### config.mk
export PLATFORM = asap7
export DESIGN_NAME = wb_wavelet_bridge
export DESIGN_NICKNAME = d
export VERILOG_FILES = /design/src/rtl/wb_wavelet_bridge.sv
export SDC_FILE = /design/constraint.sdc
export NUM_CORES = 1
export LEC_CHECK = 0
export BUFFER_PORTS_ARGS = -buffer_cell BUFx3_ASAP7_75t_R
export CAP_MARGIN = 20
export CORE_UTILIZATION = 55
export CORNER = TC
export DETAILED_ROUTE_END_ITERATION = 8
export PLACE_DENSITY = 0.81
export REMOVE_ABC_BUFFERS = 1
export SLEW_MARGIN = 20
export SYNTH_ARGS = -nofsm -noshare
export SYNTH_HDL_FRONTEND = slang
export SYNTH_SLANG_ARGS = --single-unit
export TNS_END_PERCENT = 30
### constraint.sdc
# times in ps, capacitances in fF
create_clock -name wb_clk_i -period 407 [get_ports wb_clk_i]
set_input_delay 81.4 -clock wb_clk_i [delete_from_list [all_inputs] [get_ports wb_clk_i]]
set_output_delay 81.4 -clock wb_clk_i [all_outputs]
set_load 0.5 [all_outputs]
### src/rtl/wb_wavelet_bridge.sv
// Wishbone classic responder that streams 8-bit samples to the wavelet core
// through a first-word-fall-through FIFO and captures the core's results.
//
// state  | meaning
// S_IDLE | waiting for an in-window strobe; register side effects commit on exit
// S_ACK  | ack high for one cycle with registered read data
// S_WAIT | hold until the strobe drops so each strobe receives one ack

module wb_wavelet_bridge #(
    parameter logic [31:0] BASE_ADDR  = 32'h3000_0000,
    parameter int unsigned FIFO_DEPTH = 8
) (
    input  logic        wb_clk_i,
    input  logic        wb_rst_i,
    input  logic        wbs_stb_i,
    input  logic        wbs_cyc_i,
    input  logic        wbs_we_i,
    input  logic [3:0]  wbs_sel_i,
    input  logic [31:0] wbs_adr_i,
    input  logic [31:0] wbs_dat_i,
    output logic        wbs_ack_o,
    output logic [31:0] wbs_dat_o,
    output logic [7:0]  sample_o,
    output logic        sample_valid_o,
    input  logic        sample_ready_i,
    input  logic [7:0]  result_i,
    input  logic        result_valid_i,
    output logic        irq_o
);
    localparam int unsigned AW    = $clog2(FIFO_DEPTH);
    localparam int unsigned CNT_W = AW + 1;

    typedef enum logic [1:0] {
        S_IDLE = 2'd0,
        S_ACK  = 2'd1,
        S_WAIT = 2'd2
    } state_t;

    state_t r_state, w_state_nxt;
    logic   w_ack, w_take, w_req;

    logic             r_enable, r_irq_en, r_overflow, r_res_valid, r_res_lost;
    logic [7:0]       r_result;
    logic [31:0]      r_dat;
    logic [7:0]       r_mem [FIFO_DEPTH];
    logic [AW-1:0]    r_rd_ptr, r_wr_ptr;
    logic [CNT_W-1:0] r_count;

    logic [1:0]  w_off;
    logic        w_wr, w_rd, w_ctrl_wr, w_flush, w_stat_wr, w_push, w_res_rd;
    logic        w_empty, w_full, w_valid, w_pop, w_push_ok, w_ovf_set;
    logic [31:0] w_rdata;
    logic        w_unused;

    assign w_req = wbs_stb_i & wbs_cyc_i & (wbs_adr_i[31:4] == BASE_ADDR[31:4]);

    always_ff @(posedge wb_clk_i) begin
        if (wb_rst_i) r_state <= S_IDLE;
        else          r_state <= w_state_nxt;
    end

    always_comb begin
        w_state_nxt = r_state;
        w_ack       = 1'b0;
        w_take      = 1'b0;
        unique case (r_state)
            S_IDLE: if (w_req) begin
                w_take      = 1'b1;
                w_state_nxt = S_ACK;
            end
            S_ACK: begin
                w_ack       = 1'b1;
                w_state_nxt = S_WAIT;
            end
            S_WAIT: if (!wbs_stb_i) w_state_nxt = S_IDLE;
            default: w_state_nxt = S_IDLE;
        endcase
    end

    assign w_off     = wbs_adr_i[3:2];
    assign w_wr      = w_take & wbs_we_i & wbs_sel_i[0];
    assign w_rd      = w_take & ~wbs_we_i;
    assign w_ctrl_wr = w_wr & (w_off == 2'd0);
    assign w_flush   = w_ctrl_wr & wbs_dat_i[1];
    assign w_stat_wr = w_wr & (w_off == 2'd1);
    assign w_push    = w_wr & (w_off == 2'd2);
    assign w_res_rd  = w_rd & (w_off == 2'd3);

    assign w_empty   = (r_count == '0);
    assign w_full    = (r_count == CNT_W'(FIFO_DEPTH));
    assign w_valid   = r_enable & ~w_empty;
    assign w_pop     = w_valid & sample_ready_i;
    // A pop on the same edge frees the slot, so a full FIFO still takes the push.
    assign w_push_ok = w_push & (~w_full | w_pop);
    assign w_ovf_set = w_push & w_full & ~w_pop & ~w_flush;

    always_ff @(posedge wb_clk_i) begin
        if (wb_rst_i) begin
            r_rd_ptr <= '0;
            r_wr_ptr <= '0;
            r_count  <= '0;
            for (int i = 0; i < FIFO_DEPTH; i++) r_mem[i] <= '0;
        end else if (w_flush) begin
            r_rd_ptr <= '0;
            r_wr_ptr <= '0;
            r_count  <= '0;
        end else begin
            if (w_pop) r_rd_ptr <= r_rd_ptr + AW'(1);
            if (w_push_ok) begin
                r_mem[r_wr_ptr] <= wbs_dat_i[7:0];
                r_wr_ptr        <= r_wr_ptr + AW'(1);
            end
            if (w_push_ok && !w_pop)      r_count <= r_count + CNT_W'(1);
            else if (!w_push_ok && w_pop) r_count <= r_count - CNT_W'(1);
        end
    end

    always_ff @(posedge wb_clk_i) begin
        if (wb_rst_i) begin
            r_enable    <= 1'b0;
            r_irq_en    <= 1'b0;
            r_overflow  <= 1'b0;
            r_res_valid <= 1'b0;
            r_res_lost  <= 1'b0;
            r_result    <= '0;
        end else begin
            if (w_ctrl_wr) begin
                r_enable <= wbs_dat_i[0];
                r_irq_en <= wbs_dat_i[2];
            end
            if (w_ovf_set)                          r_overflow <= 1'b1;
            else if (w_stat_wr && wbs_dat_i[11])    r_overflow <= 1'b0;
            // A result landing with the RESULT read replaces the value without loss.
            if (result_valid_i) begin
                r_result    <= result_i;
                r_res_valid <= 1'b1;
            end else if (w_res_rd) begin
                r_res_valid <= 1'b0;
            end
            if (result_valid_i && r_res_valid && !w_res_rd) r_res_lost <= 1'b1;
            else if (w_stat_wr && wbs_dat_i[12])            r_res_lost <= 1'b0;
        end
    end

    always_comb begin
        w_rdata = '0;
        unique case (w_off)
            2'd0: begin
                w_rdata[0] = r_enable;
                w_rdata[2] = r_irq_en;
            end
            2'd1: begin
                w_rdata[7:0] = 8'(r_count);
                w_rdata[8]   = w_empty;
                w_rdata[9]   = w_full;
                w_rdata[10]  = r_res_valid;
                w_rdata[11]  = r_overflow;
                w_rdata[12]  = r_res_lost;
            end
            2'd3:    w_rdata[7:0] = r_result;
            default: w_rdata = '0;
        endcase
    end

    always_ff @(posedge wb_clk_i) begin
        if (wb_rst_i) r_dat <= '0;
        else          r_dat <= w_rd ? w_rdata : '0;
    end

    assign wbs_ack_o      = w_ack;
    assign wbs_dat_o      = r_dat;
    assign sample_o       = r_mem[r_rd_ptr];
    assign sample_valid_o = w_valid;
    assign irq_o          = r_irq_en & r_res_valid;

    assign w_unused = ^{wbs_sel_i[3:1], wbs_adr_i[1:0], wbs_dat_i[31:13], wbs_dat_i[10:8]};

endmodule

==> out/summary.txt, run 1 <==
==============================================================================
Count of buffers from port buffering                                        79
Layout fillers                                                             725
Worst hold path type                                              input pin to flip-flop
Number of ports placed on the die boundary                                 126
Effective utilization at floorplan                                       56.1%
Number of maximum-capacitance violations                                     0
Reg-to-reg critical path startpoint                               r_count[1]$_SDFFE_PP0P_
Most frequently used cell type in the post-synthesis netlist      DFFHQNx1_ASAP7_75t_R
Net switching power                                                   0.135 mW
Placeable Area                                                         136 µm²
Number of buffers on the longest clock path                                  2
Number of hold buffers added after cts                                       0
FF+latch count, synth                                                      105
Antenna viol nets, final                                                     0
Fraction of power spent switching nets                                   25.4%
Global-route wire length before repair                                 2.44 mm
Vias in the first global route                                            5375
CTS clock-pin slew for the worst setup and hold paths                    33 ps
Last weighted congestion value of the routability-driven placer          0.582
H-Tree Level Count                                                           3
Sequence of cells on the critical path                            BUFx8 > INVx2 > OA211x2 > AO21x1 > OA21x2 > BUFx3
Die Area                                                               190 µm²
Die Span Y                                                             13.8 µm
Crit path launch type                                                flip-flop
Ratio of cells with drive above 1 in the final layout                    31.0%
Die Wd                                                                 13.8 µm
Storage cell area                                                     30.6 µm²
Clock sink total                                                           105
Power per cell area                                                6220 nW/µm²
Site row count                                                              43
Kind of end point of the critical path                              output pin
Async SR Flop Fraction                                                      0%
Sum of routed wire segments on M2                                       515 µm
Clock tree from TritonCTS                                                built
Worst relative slew slack                                                60.9%
Root Buffer                                                       BUFx4_ASAP7_75t_R
Worst path arrival time                                                 320 ps
Post-Route Skew                                                        4.99 ps
Global route overflow                                                        0
Power Total                                                           0.530 mW
Critical-path top delay cell                                      DFFHQNx1_ASAP7_75t_R
Layout net count                                                           783
Routed wire length per instance                                        1.90 µm
Area contributors post-synth                                      DFFHQNx1_ASAP7_75t_R (40%), AND3x1_ASAP7_75t_R (8.1%), OA211x2_ASAP7_75t_R (6.4%)
Residual DRC                                                                 0
Synth top area share                                                     40.1%
Routed length on M3                                                     754 µm
Count of yosys warnings during synthesis                                     1
Maximum net fanout on the critical path                                     41
Dpl cell area                                                         82.7 µm²
Setup-failing EPs final                                                      0
Count of mapped cells out of synthesis                                     639
Iteration-0 DRC count of the detailed router                               143
Clock network fraction of total power                                    35.9%
Synth Cell Area                                                       76.3 µm²
Drt first pass iters                                                         4
Min Clock Period, post-route                                            401 ps
N_diodes                                                                     0
Slowest stage delay, CP                                                  56 ps
Total wirelength of the detailed-routed design                         1.50 mm
P&R area growth vs syn                                                   11.8%
Pin slew with the least headroom to its limit                           125 ps
Number of different library cells in the post-synthesis netlist             28
Mean Syn Cell Area                                                   0.119 µm²
Clock buffers created by TritonCTS                                           9
Number of post-CTS setup repair buffers                                      0
Max Transition Viols Final                                                   0
Cell area after layout                                                85.3 µm²
Peak clock frequency supported by timing                              2490 MHz
Unrepaired setup endpoints after global routing                             no
Cell taking the most area after synthesis                         DFFHQNx1_ASAP7_75t_R
Maximum number of pins on one net before global-route repair                81
Final period util                                                        98.5%
Register share of total power                                            57.8%
Combinational Power Share                                                 6.3%
Post-detailed-route via-to-cell ratio                                     7.25
Combined area of the multi-input logic cells                          36.3 µm²
HPWL after DPL                                                         1.09 mm
Count of final hold-check violations                                         0
Outcome                                                              completed
Via count                                                                 5724
Required arrival time at the worst endpoint                             326 ps
Hold path startpoint                                              result_valid_i
List of most frequent post-synthesis cells                        DFFHQNx1_ASAP7_75t_R (105), INVx1_ASAP7_75t_R (102), AND3x1_ASAP7_75t_R (71), NAND2x1_ASAP7_75t_R (48), BUFx2_ASAP7_75t_R (45)
Post-synth top flop                                               DFFHQNx1_ASAP7_75t_R
P_int                                                                 0.396 mW
Leak Pwr                                                               86.5 nW
Portion of the post-synthesis area used by sequential elements           40.1%
Worst-skew pair later-pin latency                                        68 ps
Crit Path Class                                                   flip-flop to output pin
Peak supply drop                                                     0.00360 V
M4 WL                                                                   158 µm
Aggregate global-route resource usage                                    9.68%
==============================================================================
worst max-delay path: cells and delay by family (launching register included):
kind | cells | cell delay, ps
buffers and inverters | 3 | 81
DFF | 1 | 56
AOI/OAI and AO/OA | 3 | 96
state kept, by name, indices dropped and copies added (netlist names), named ones only:
register     flops
r_irq_en         1
r_mem           64
r_count          4
r_res_lost       1
r_rd_ptr         3
r_result         8
r_overflow       1
r_state          2
wbs_dat_o       13
r_wr_ptr         3
r_enable         1
r_res_valid      1
per-layer routing:
metal | part of all wire, % | track usage, %
M7 | 0 | 0
M6 | 0 | 0
M5 | 5.0 | 3.57
M4 | 11 | 3.62
M3 | 50 | 19.7
M2 | 34 | 20.3
final timing paths:
check,to,slack [ps],cells after the start
worst min-delay path,r_res_valid$_SDFFE_PP0P_,32,2
worst max register to register,r_count[2]$_SDFFE_PP0P_,41,9
worst max-delay path,sample_o[1],6,6
worst min register to register,wbs_dat_o[12]$_SDFF_PP0_,53,1
repair_timing:
action	CTS	global route
resized for setup	5	2
setup endpoints to repair	8	8
cloned	0	0
per-stage QoR:
step	setup WS, ps	util [%]	instances	hold slack [ps]	setup TNS [ps]
after floorplan	-32.2	-	599	53.7	-1906
after global placement	13.0	60.8	774	54.8	0
after detailed placement	10.7	60.8	774	56.2	0
after CTS	7.78	62.6	790	30.4	0
after global routing	2.40	62.7	790	26.0	0
final	6.06	62.7	790	31.9	0
placed cells by master, fill, tap and decap left out, types with 2 or more instances in the layout:
cell and instances:
NOR3x1_ASAP7_75t_R 3, AO32x1_ASAP7_75t_R 2, AOI21x1_ASAP7_75t_R 3, OR5x1_ASAP7_75t_R 16, BUFx4_ASAP7_75t_R 9, AO21x2_ASAP7_75t_R 40, BUFx3_ASAP7_75t_R 85, AND2x2_ASAP7_75t_R 5
AND4x1_ASAP7_75t_R 10, AND3x1_ASAP7_75t_R 71, OR5x2_ASAP7_75t_R 3, OAI21x1_ASAP7_75t_R 3, NOR2x1_ASAP7_75t_R 29, AO21x1_ASAP7_75t_R 41, TIELOx1_ASAP7_75t_R 19, OR2x2_ASAP7_75t_R 4
DFFHQNx1_ASAP7_75t_R 105, OA21x2_ASAP7_75t_R 14, OR4x1_ASAP7_75t_R 11, NAND2x1_ASAP7_75t_R 48, INVx1_ASAP7_75t_R 99, BUFx6f_ASAP7_75t_R 3, AND5x1_ASAP7_75t_R 2, OR3x1_ASAP7_75t_R 23
OA211x2_ASAP7_75t_R 42, INVx5_ASAP7_75t_R 3, INVx2_ASAP7_75t_R 3
final cells by class:
type,count,area share [%]
tie cells,19,0.975
repair buffers,89,9.44
multi-input cells,373,42.6
clock inverters,6,1.28
inverters,102,5.28
well taps,86,2.94
clock buffers,10,1.59
flip-flops and latches,105,35.9
power groups by stage:
| stage | clock network (mW) | logic [mW] | registers, mW |
|---|---|---|---|
| after global routing | 0.200 | 0.0353 | 0.306 |
| after detailed placement | 0 | 0.0333 | 0.320 |
| after floorplan | 0 | 0.0127 | 0.320 |
| final | 0.190 | 0.0337 | 0.306 |
| after CTS | 0.192 | 0.0334 | 0.307 |
| after global placement | 0 | 0.0328 | 0.320 |
logic make-up (layout without fill, tap and decap cells):
group                    count (synthesis)  in the layout  synth area share [%]
flip-flops                             105            105                  40.1
buffers and inverters                  160            207                  12.2
other                                    1             19                0.0574
AO/OA/AOI/OAI                          145            145                  19.6
AND/OR/NAND/NOR                        225            225                  27.4
XOR/XNOR                                 2              2                 0.421
adder cells (fa/ha/maj)                  1              1                 0.268
Power figures use the tool's default switching activity.
==> run 2: changes to the inputs <==
- clock period: 407 -> 420 ps (I/O delays scaled with it)
==> out/summary.txt, run 2 (synthesis results as in run 1) <==
==================================================================================
Clock buffers created by TritonCTS                                               9   unchanged
Count of final hold-check violations                                             0   unchanged
Peak supply drop                                                         0.00319 V   was 0.00360 V
Die Wd                                                                     13.8 µm   unchanged
Register share of total power                                                60.7%   was 57.8%
Global Route M2 Usage                                                        19.6%   was 20.3%
Outcome                                                                  completed   unchanged
Critical-path top delay cell                                          DFFHQNx1_ASAP7_75t_R   unchanged
Kind of end point of the critical path                                  output pin   unchanged
CTS clock-pin slew for the worst setup and hold paths                        30 ps   was 33 ps
Setup-failing EPs final                                                          0   unchanged
Buf/Inv on CP                                                                    3   unchanged
Residual DRC                                                                     0   unchanged
Root Buffer                                                           BUFx4_ASAP7_75t_R   unchanged
Worst path arrival time                                                     319 ps   was 320 ps
Routed wire length per instance                                            1.88 µm   was 1.90 µm
P_int                                                                     0.368 mW   was 0.396 mW
Global-route wire length before repair                                     2.38 mm   was 2.44 mm
Dpl cell area                                                             82.4 µm²   was 82.7 µm²
Final period util                                                            96.0%
Vias in the first global route                                                5380   was 5375
Core Util, Final                                                             62.0%   was 62.7%
Maximum net fanout on the critical path                                         41   unchanged
Pin slew with the least headroom to its limit                               137 ps   was 125 ps
Net switching power                                                       0.121 mW   was 0.135 mW
Site row count                                                                  43   unchanged
Required arrival time at the worst endpoint                                 336 ps   was 326 ps
Last weighted congestion value of the routability-driven placer              0.581   was 0.582
Register containing the most flip-flops in the final layout                  r_mem   unchanged
Global routing M3 resource utilization                                       19.4%   was 19.7%
Antenna viol nets, final                                                         0   unchanged
Unrepaired setup endpoints after global routing                                 no   unchanged
Via count                                                                     5701   was 5724
Worst relative slew slack                                                    57.1%   was 60.9%
Capture point of the worst reg-to-reg path                            r_count[2]$_SDFFE_PP0P_   unchanged
Clock network fraction of total power                                        32.8%   was 35.9%
Worst-skew pair later-pin latency                                            67 ps   was 68 ps
Min Clock Period, post-route                                                403 ps
Setup slack, reg-to-reg                                                      45 ps   was 41 ps
DP Worst Slack                                                             12.8 ps   was 10.7 ps
Layout net count                                                               779   was 783
Ratio of cells with drive above 1 in the final layout                        30.6%   was 31.0%
Crit path launch type                                                    flip-flop   unchanged
Clock sink total                                                               105   unchanged
Global route overflow                                                            0   unchanged
Peak clock frequency supported by timing                                  2480 MHz
Number of ports placed on the die boundary                                     126   unchanged
Count of buffers from port buffering                                            79   unchanged
Clock tree from TritonCTS                                                    built   unchanged
Placeable Area                                                             136 µm²   unchanged
Most common library cell in the layout ignoring fill and taps         DFFHQNx1_ASAP7_75t_R   unchanged
Worst hold path cell count                                                       2   unchanged
Worst hold path type                                                  input pin to flip-flop   unchanged
N_diodes                                                                         0   unchanged
Post-detailed-route via-to-cell ratio                                         7.25   about the same
Number of post-CTS setup repair buffers                                          0   unchanged
Storage cell area                                                         30.6 µm²   unchanged
Total Negative Setup Slacks                                                   0 ps   unchanged
Slowest stage delay, CP                                                      58 ps   was 56 ps
Leading cell types in the layout, fill and taps excluded              DFFHQNx1_ASAP7_75t_R (105), INVx1_ASAP7_75t_R (99), BUFx3_ASAP7_75t_R (81), AND3x1_ASAP7_75t_R (71), NAND2x1_ASAP7_75t_R (48)   was DFFHQNx1_ASAP7_75t_R (105), INVx1_ASAP7_75t_R (99), BUFx3_ASAP7_75t_R (85), AND3x1_ASAP7_75t_R (71), NAND2x1_ASAP7_75t_R (48)
Die Area                                                                   190 µm²   unchanged
Hold path startpoint                                                  result_valid_i   unchanged
Cell area after layout                                                    84.3 µm²   was 85.3 µm²
Total wirelength of the detailed-routed design                             1.48 mm   was 1.50 mm
H-Tree Level Count                                                               3   unchanged
Number of maximum-capacitance violations                                         0   unchanged
Leak Pwr                                                                   85.0 nW   was 86.5 nW
Drt first pass iters                                                             4   unchanged
Number of buffers on the longest clock path                                      2   unchanged
Effective utilization at floorplan                                           56.1%   unchanged
Minimum setup slack in the final design                                    17.0 ps   was 6.06 ps
HPWL after DPL                                                             1.08 mm   was 1.09 mm
Max Transition Viols Final                                                       0   unchanged
Crit Path Class                                                       flip-flop to output pin   unchanged
Die Span Y                                                                 13.8 µm   unchanged
Hold endpoint                                                         r_res_lost$_SDFFE_PP0P_   was r_res_valid$_SDFFE_PP0P_
Post-Route Skew                                                            4.02 ps   was 4.99 ps
Aggregate global-route resource usage                                        9.45%   was 9.68%
Fraction of power spent switching nets                                       24.8%   was 25.4%
Combinational Power Share                                                     6.6%   was 6.3%
Combined area of the multi-input logic cells                              36.3 µm²   unchanged
Peak-usage layer in the global routing report                                   M2   unchanged
Maximum number of pins on one net before global-route repair                    81   unchanged
Iteration-0 DRC count of the detailed router                                   143   unchanged
P&R area growth vs syn                                                       10.5%   was 11.8%
Sequence of cells on the critical path                                BUFx4f > INVx2 > OA211x2 > OR3x1 > OA21x2 > BUFx3   was BUFx8 > INVx2 > OA211x2 > AO21x1 > OA21x2 > BUFx3
Power per cell area                                                    5810 nW/µm²   was 6220 nW/µm²
Global Route M4 Usage                                                        2.59%   was 3.62%
CP top delay family                                                   buffers and inverters   was compound AO/OA/AOI/OAI gates
R2R cell count                                                                   9   unchanged
Reg-to-reg critical path startpoint                                   r_count[1]$_SDFFE_PP0P_   unchanged
Layout fillers                                                                 723   was 725
Flip-flop count of the largest register, all copies and words added             64   unchanged
==================================================================================
-- run 2: changes by cell type in the layout (fill, tap and decap cells not counted), sizes merged --
cell     change
INV          -1
CKINVDC      -1
BUF          -2
-- run 2: through the flow --
step	hold slack [ps]	std cells	power, mW
after floorplan	53.7	599	0.322
after global placement	54.8	770	0.342
after detailed placement	54.9	770	0.342
after CTS	35.3	786	0.491
after global routing	34.1	786	0.500
final	37.4	786	0.490
-- run 2: final cells by class --
class | instances | area share [%]
clock buffers | 12 | 1.50
clock inverters | 4 | 0.726
inverters | 102 | 5.34
multi-input cells | 373 | 43.1
flip-flops and latches | 105 | 36.3
well taps | 86 | 2.97
tie cells | 19 | 0.986
repair buffers | 85 | 9.06
-- run 2: power groups by stage --
stage          Combinational, mW  Clock, mW  Sequential (mW)
2_1_floorplan             0.0123          0            0.310
3_3_place_gp              0.0314          0            0.310
3_5_place_dp              0.0320          0            0.310
4_1_cts                   0.0320      0.162            0.297
5_1_grt                   0.0338      0.169            0.297
6_report                  0.0322      0.160            0.297
-- run 2: routing by layer --
metal	routed length (µm)	vias up	share of wire (%)
M1	-	2243	-
M2	515	2952	35
M3	745	408	50
M4	136	98	9.2
M5	84	0	5.7
M6	0	0	0
M7	0	-	0
-- run 2: worst max-delay path by stage --
stage	end	depth (start not counted)	slack, ps	start
2_1_floorplan	r_mem[0][0]$_SDFFCE_PN0P_	4	-22	wb_rst_i
3_3_place_gp	r_mem[4][5]$_SDFFCE_PN0P_	8	15	wbs_adr_i[5]
3_5_place_dp	r_mem[4][6]$_SDFFCE_PN0P_	8	13	wbs_adr_i[5]
4_1_cts	sample_o[4]	6	5	flip-flop
5_1_grt	sample_o[4]	6	0.5	flip-flop
6_report	sample_o[4]	6	17	flip-flop
-- run 2: worst register-to-register path: stages, from the launching register on --
cell	delay, ps
DFFHQNx1_ASAP7_75t_R	82
AND3x1_ASAP7_75t_R	39
OA211x2_ASAP7_75t_R	37
OR3x1_ASAP7_75t_R	33
NOR2x1_ASAP7_75t_R	30
FAx1_ASAP7_75t_R	29
INVx1_ASAP7_75t_R	21
OA211x2_ASAP7_75t_R	45
OR3x1_ASAP7_75t_R	33
AOI21x1_ASAP7_75t_R	13
-- run 2: timing repair --
item | 4_1_cts | 5_1_grt
endpoints found under the setup margin | 8 | 8
resized for setup | 2 | 2
hold endpoints to repair | 0 | 0
hold buffers | 0 | 0
==> run 3: changes to the inputs <==
--- a/config.mk
+++ b/config.mk
@@ -7,2 +7,3 @@
 export LEC_CHECK = 0
+export ABC_AREA = 1
 export BUFFER_PORTS_ARGS = -buffer_cell BUFx3_ASAP7_75t_R
==> constraint.sdc (replaced) <==
# times in ps, capacitances in fF
create_clock -name wb_clk_i -period 420 [get_ports wb_clk_i]
set_input_delay 21 -clock wb_clk_i [delete_from_list [all_inputs] [get_ports wb_clk_i]]
set_output_delay 21 -clock wb_clk_i [all_outputs]
set_load 0.5 [all_outputs]
==> out/summary.txt, run 3 <==
=====================================================================================================
Antenna viol nets, final                                                                            0   unchanged
Die Wd                                                                                        14.2 µm   was 13.8 µm
Synth Cell Area                                                                              82.1 µm²   was 76.3 µm²
Net switching power                                                                          0.123 mW   was 0.121 mW
Maximum net fanout on the critical path                                                             5   was 41
Peak supply drop                                                                            0.00243 V   was 0.00319 V
List of most frequent post-synthesis cells                                               DFFHQNx1_ASAP7_75t_R (105), AO21x1_ASAP7_75t_R (83), OAI21x1_ASAP7_75t_R (78), NAND3x1_ASAP7_75t_R (67), INVx1_ASAP7_75t_R (58)   was DFFHQNx1_ASAP7_75t_R (105), INVx1_ASAP7_75t_R (102), AND3x1_ASAP7_75t_R (71), NAND2x1_ASAP7_75t_R (48), BUFx2_ASAP7_75t_R (45)
Portion of the post-synthesis area used by sequential elements                                  37.3%   was 40.1%
Via count                                                                                        5597   was 5701
Async SR Flop Fraction                                                                             0%   unchanged
Count of yosys warnings during synthesis                                                            1   unchanged
Vias in the first global route                                                                   5543   was 5380
Simple-Gate Fraction of Synth Area                                                              29.6%   was 27.4%
Residual DRC                                                                                        0   unchanged
Synth top area share                                                                            37.3%   was 40.1%
CP top delay family                                                                      simple AND/OR/NAND/NOR gates   was buffers and inverters
Global-route wire length before repair                                                        2.61 mm   was 2.38 mm
Clock tree from TritonCTS                                                                       built   unchanged
Kind of end point of the critical path                                                      flip-flop   was output pin
CTS clock-pin slew for the worst setup and hold paths                                           28 ps   was 30 ps
Buf/Inv on CP                                                                                       2   was 3
Cell area after layout                                                                       94.2 µm²   was 84.3 µm²
Leading cell types in the layout, fill and taps excluded                                 DFFHQNx1_ASAP7_75t_R (105), BUFx3_ASAP7_75t_R (89), AO21x1_ASAP7_75t_R (83), OAI21x1_ASAP7_75t_R (78), NAND3x1_ASAP7_75t_R (67)   was DFFHQNx1_ASAP7_75t_R (105), INVx1_ASAP7_75t_R (99), BUFx3_ASAP7_75t_R (81), AND3x1_ASAP7_75t_R (71), NAND2x1_ASAP7_75t_R (48)
Number of different library cells in the post-synthesis netlist                                    30   was 28
Setup-failing EPs final                                                                             0   unchanged
Dpl cell area                                                                                89.6 µm²   was 82.4 µm²
Mean Syn Cell Area                                                                          0.132 µm²   was 0.119 µm²
Reg-to-reg critical path startpoint                                                      r_count[2]$_SDFFE_PP0P_   was r_count[1]$_SDFFE_PP0P_
Clock network fraction of total power                                                           32.7%   was 32.8%
Combinational Power Share                                                                        9.9%   was 6.6%
Total wirelength of the detailed-routed design                                                1.61 mm   was 1.48 mm
Register containing the most flip-flops in the final layout                                     r_mem   unchanged
Last weighted congestion value of the routability-driven placer                                 0.542   was 0.581
Combined area of the multi-input logic cells                                                 45.0 µm²   was 36.3 µm²
Post-detailed-route via-to-cell ratio                                                            6.83   was 7.25
Ratio of cells with drive above 1 in the final layout                                           26.4%   was 30.6%
Crit Path Class                                                                          flip-flop to flip-flop   was flip-flop to output pin
Drt first pass iters                                                                                3   was 4
FF+latch count, synth                                                                             105   unchanged
Setup slack, reg-to-reg                                                                         34 ps   was 45 ps
Global route overflow                                                                               0   unchanged
Required arrival time at the worst endpoint                                                    476 ps   was 336 ps
Min Clock Period, post-route                                                                   386 ps   was 403 ps
Worst path arrival time                                                                        442 ps   was 319 ps
Power per cell area                                                                       5500 nW/µm²   was 5810 nW/µm²
Number of buffers on the longest clock path                                                         2   unchanged
Worst hold path cell count                                                                          4   was 2
Number of maximum-capacitance violations                                                            0   unchanged
Count of final hold-check violations                                                                0   unchanged
HPWL after DPL                                                                                1.16 mm   was 1.08 mm
Dominant combinational cell family by area after synthesis                               simple AND/OR/NAND/NOR gates   unchanged
Hold path startpoint                                                                         wbs_we_i   was result_valid_i
Outcome                                                                                     completed   unchanged
Capture point of the worst reg-to-reg path                                               r_count[2]$_SDFFE_PP0P_   unchanged
Placeable Area                                                                                144 µm²   was 136 µm²
Most frequently used cell type in the post-synthesis netlist                             DFFHQNx1_ASAP7_75t_R   unchanged
Count of buffers from port buffering                                                               79   unchanged
Layout fillers                                                                                    738   was 723
Flip-flop count of the largest register, all copies and words added                                64   unchanged
Fraction of power spent switching nets                                                          23.8%   was 24.8%
Cell taking the most area after synthesis                                                DFFHQNx1_ASAP7_75t_R   unchanged
Aggregate global-route resource usage                                                           10.3%   was 9.45%
R2R cell count                                                                                     10   was 9
Register share of total power                                                                   57.3%   was 60.7%
Worst relative slew slack                                                                       22.7%   was 57.1%
Area contributors post-synth                                                             DFFHQNx1_ASAP7_75t_R (37%), NAND3x1_ASAP7_75t_R (13%), OAI21x1_ASAP7_75t_R (11%)   was DFFHQNx1_ASAP7_75t_R (40%), AND3x1_ASAP7_75t_R (8.1%), OA211x2_ASAP7_75t_R (6.4%)
P&R area growth vs syn                                                                          14.6%   was 10.5%
Power Total                                                                                  0.517 mW   was 0.490 mW
Die Area                                                                                      202 µm²   was 190 µm²
N_diodes                                                                                            0   unchanged
Total Negative Setup Slacks                                                                      0 ps   unchanged
Number of post-CTS setup repair buffers                                                             0   unchanged
Effective utilization at floorplan                                                              56.9%   was 56.1%
Non-filler cells, final                                                                           819   was 786
Post-synth top flop                                                                      DFFHQNx1_ASAP7_75t_R   unchanged
Most used cell along the critical path                                                   INVx1_ASAP7_75t_R
Root Buffer                                                                              BUFx4_ASAP7_75t_R   unchanged
Instance count after placement with tap cells included                                            766   was 770
Hold endpoint                                                                            wbs_dat_o[1]$_SDFF_PP0_   was r_res_lost$_SDFFE_PP0P_
Final period util                                                                               91.9%   was 96.0%
P_int                                                                                        0.394 mW   was 0.368 mW
Unrepaired setup endpoints after global routing                                                    no   unchanged
Layout net count                                                                                  811   was 779
H-Tree Level Count                                                                                  3   unchanged
Core Util, Final                                                                                65.2%   was 62.0%
Clock sink total                                                                                  105   unchanged
Routed wire length per instance                                                               1.97 µm   was 1.88 µm
Sequence of cells on the critical path                                                   AND3x1 > AO21x1 > NOR2x1 > INVx1 > AND4x1 > FAx1 > INVx1 > AND2x2 > OAI21x1 > AOI21x1   was BUFx4f > INVx2 > OA211x2 > OR3x1 > OA21x2 > BUFx3
Peak clock frequency supported by timing                                                     2590 MHz   was 2480 MHz
Critical-path top delay cell                                                             DFFHQNx1_ASAP7_75t_R   unchanged
Post-synthesis share of cell area spent on full adders, half adders and majority gates         0.249%   was 0.268%
Clock buffers created by TritonCTS                                                                  9   unchanged
Max Transition Viols Final                                                                          0   unchanged
Parity-gate share of the synthesized area counting xor and xnor cells                          0.195%   was 0.421%
Maximum number of pins on one net before global-route repair                                       33   was 81
Slowest stage delay, CP                                                                         75 ps   was 58 ps
Count of mapped cells out of synthesis                                                            622   was 639
Leak Pwr                                                                                      86.0 nW   was 85.0 nW
Post-Route Skew                                                                               5.04 ps   was 4.02 ps
Die Span Y                                                                                    14.2 µm   was 13.8 µm
Worst-skew pair later-pin latency                                                               67 ps   about the same
Site row count                                                                                     44   was 43
Crit path launch type                                                                       flip-flop   unchanged
Number of ports placed on the die boundary                                                        126   unchanged
Storage cell area                                                                            30.6 µm²   unchanged
Worst hold path type                                                                     input pin to flip-flop   unchanged
Iteration-0 DRC count of the detailed router                                                       67   was 143
Most common library cell in the layout ignoring fill and taps                            DFFHQNx1_ASAP7_75t_R   unchanged
Pin slew with the least headroom to its limit                                                  247 ps   was 137 ps
Synthesized-area fraction occupied by ao, oa, aoi and oai cells                                 24.7%   was 19.6%
=====================================================================================================
-- run 3: cell count changes after synthesis, sizes merged, moves of 10 or more --
cell   delta
OR4      -10
AND3     -56
OR3      -20
NOR2     +29
INV      -44
NAND3    +67
OAI21    +75
OR5      -19
OA211    -36
-- run 3: worst max-delay path by stage --
stage / start / to / slack (ps) / cells after the start
after CTS: r_count[2]$_SDFFE_PP0P_ / r_count[2]$_SDFFE_PP0P_ / 37 / 10
after global routing: r_count[2]$_SDFFE_PP0P_ / r_count[2]$_SDFFE_PP0P_ / 21 / 10
after global placement: r_count[2]$_SDFFE_PP0P_ / r_count[2]$_SDFFE_PP0P_ / 48 / 10
after floorplan: r_count[0]$_SDFFE_PP0P_ / r_mem[2][0]$_SDFFCE_PN0P_ / 52 / 10
final: r_count[2]$_SDFFE_PP0P_ / r_count[2]$_SDFFE_PP0P_ / 34 / 10
after detailed placement: r_count[2]$_SDFFE_PP0P_ / r_count[2]$_SDFFE_PP0P_ / 41 / 10
-- run 3: repair_timing --
action | CTS | global route
hold buffers | 38 | 0
hold endpoints to repair | 90 | 0
resized for setup | 0 | 0
-- run 3: routing by layer --
layer  GRT usage (%)  up-vias  wire length [µm]  share of wire, %
M5              2.66        0                62               3.9
M7                 0        -                 0                 0
M4              3.87       66               142               8.8
M6                 0        0                 0                 0
M2              20.5     2986               547                34
M1                 -     2247                 -                 -
M3              22.5      298               857                53
-- run 3: logic make-up after synthesis --
| kind of cell | count (synthesis) |
|---|---|
| AO/OA/AOI/OAI | 194 |
| XOR/XNOR | 1 |
| adder cells (fa/ha/maj) | 1 |
| buffers and inverters | 111 |
| flip-flops | 105 |
| other | 1 |
| AND/OR/NAND/NOR | 209 |
-- run 3: worst register-to-register path, stage by stage (launching register included) --
cell and delay [ps]:
DFFHQNx1_ASAP7_75t_R 75, AND3x1_ASAP7_75t_R 37, AO21x1_ASAP7_75t_R 35, NOR2x1_ASAP7_75t_R 28
INVx1_ASAP7_75t_R 25, AND4x1_ASAP7_75t_R 59, FAx1_ASAP7_75t_R 38, INVx1_ASAP7_75t_R 29
AND2x2_ASAP7_75t_R 26, OAI21x1_ASAP7_75t_R 10, AOI21x1_ASAP7_75t_R 13
-- run 3: cell type report --
cell class	instances	share of cell area, %
multi-input combinational	405	47.7
sequential	105	32.5
timing repair buffer	129	11.5
tap	88	2.73
inverter	58	2.69
clock buffer	14	1.84
tie	19	0.883
clock inverter	1	0.0774
-- run 3: through the flow --
| step | setup WS, ps | hold slack, ps |
|---|---|---|
| 2_1_floorplan | 51.5 | 31.2 |
| 3_3_place_gp | 47.6 | 46.8 |
| 3_5_place_dp | 40.8 | 47.2 |
| 4_1_cts | 37.4 | 1.20 |
| 5_1_grt | 21.3 | 1.14 |
| 6_report | 33.9 | 1.97 |
-- run 3: power by group through the flow --
stage                     Sequential (mW)  Clock [mW]  Combinational, mW
after CTS                           0.297       0.170             0.0511
final                               0.297       0.169             0.0515
after global placement              0.310           0             0.0444
after detailed placement            0.310           0             0.0451
after floorplan                     0.309           0             0.0211
after global routing                0.297       0.180             0.0537
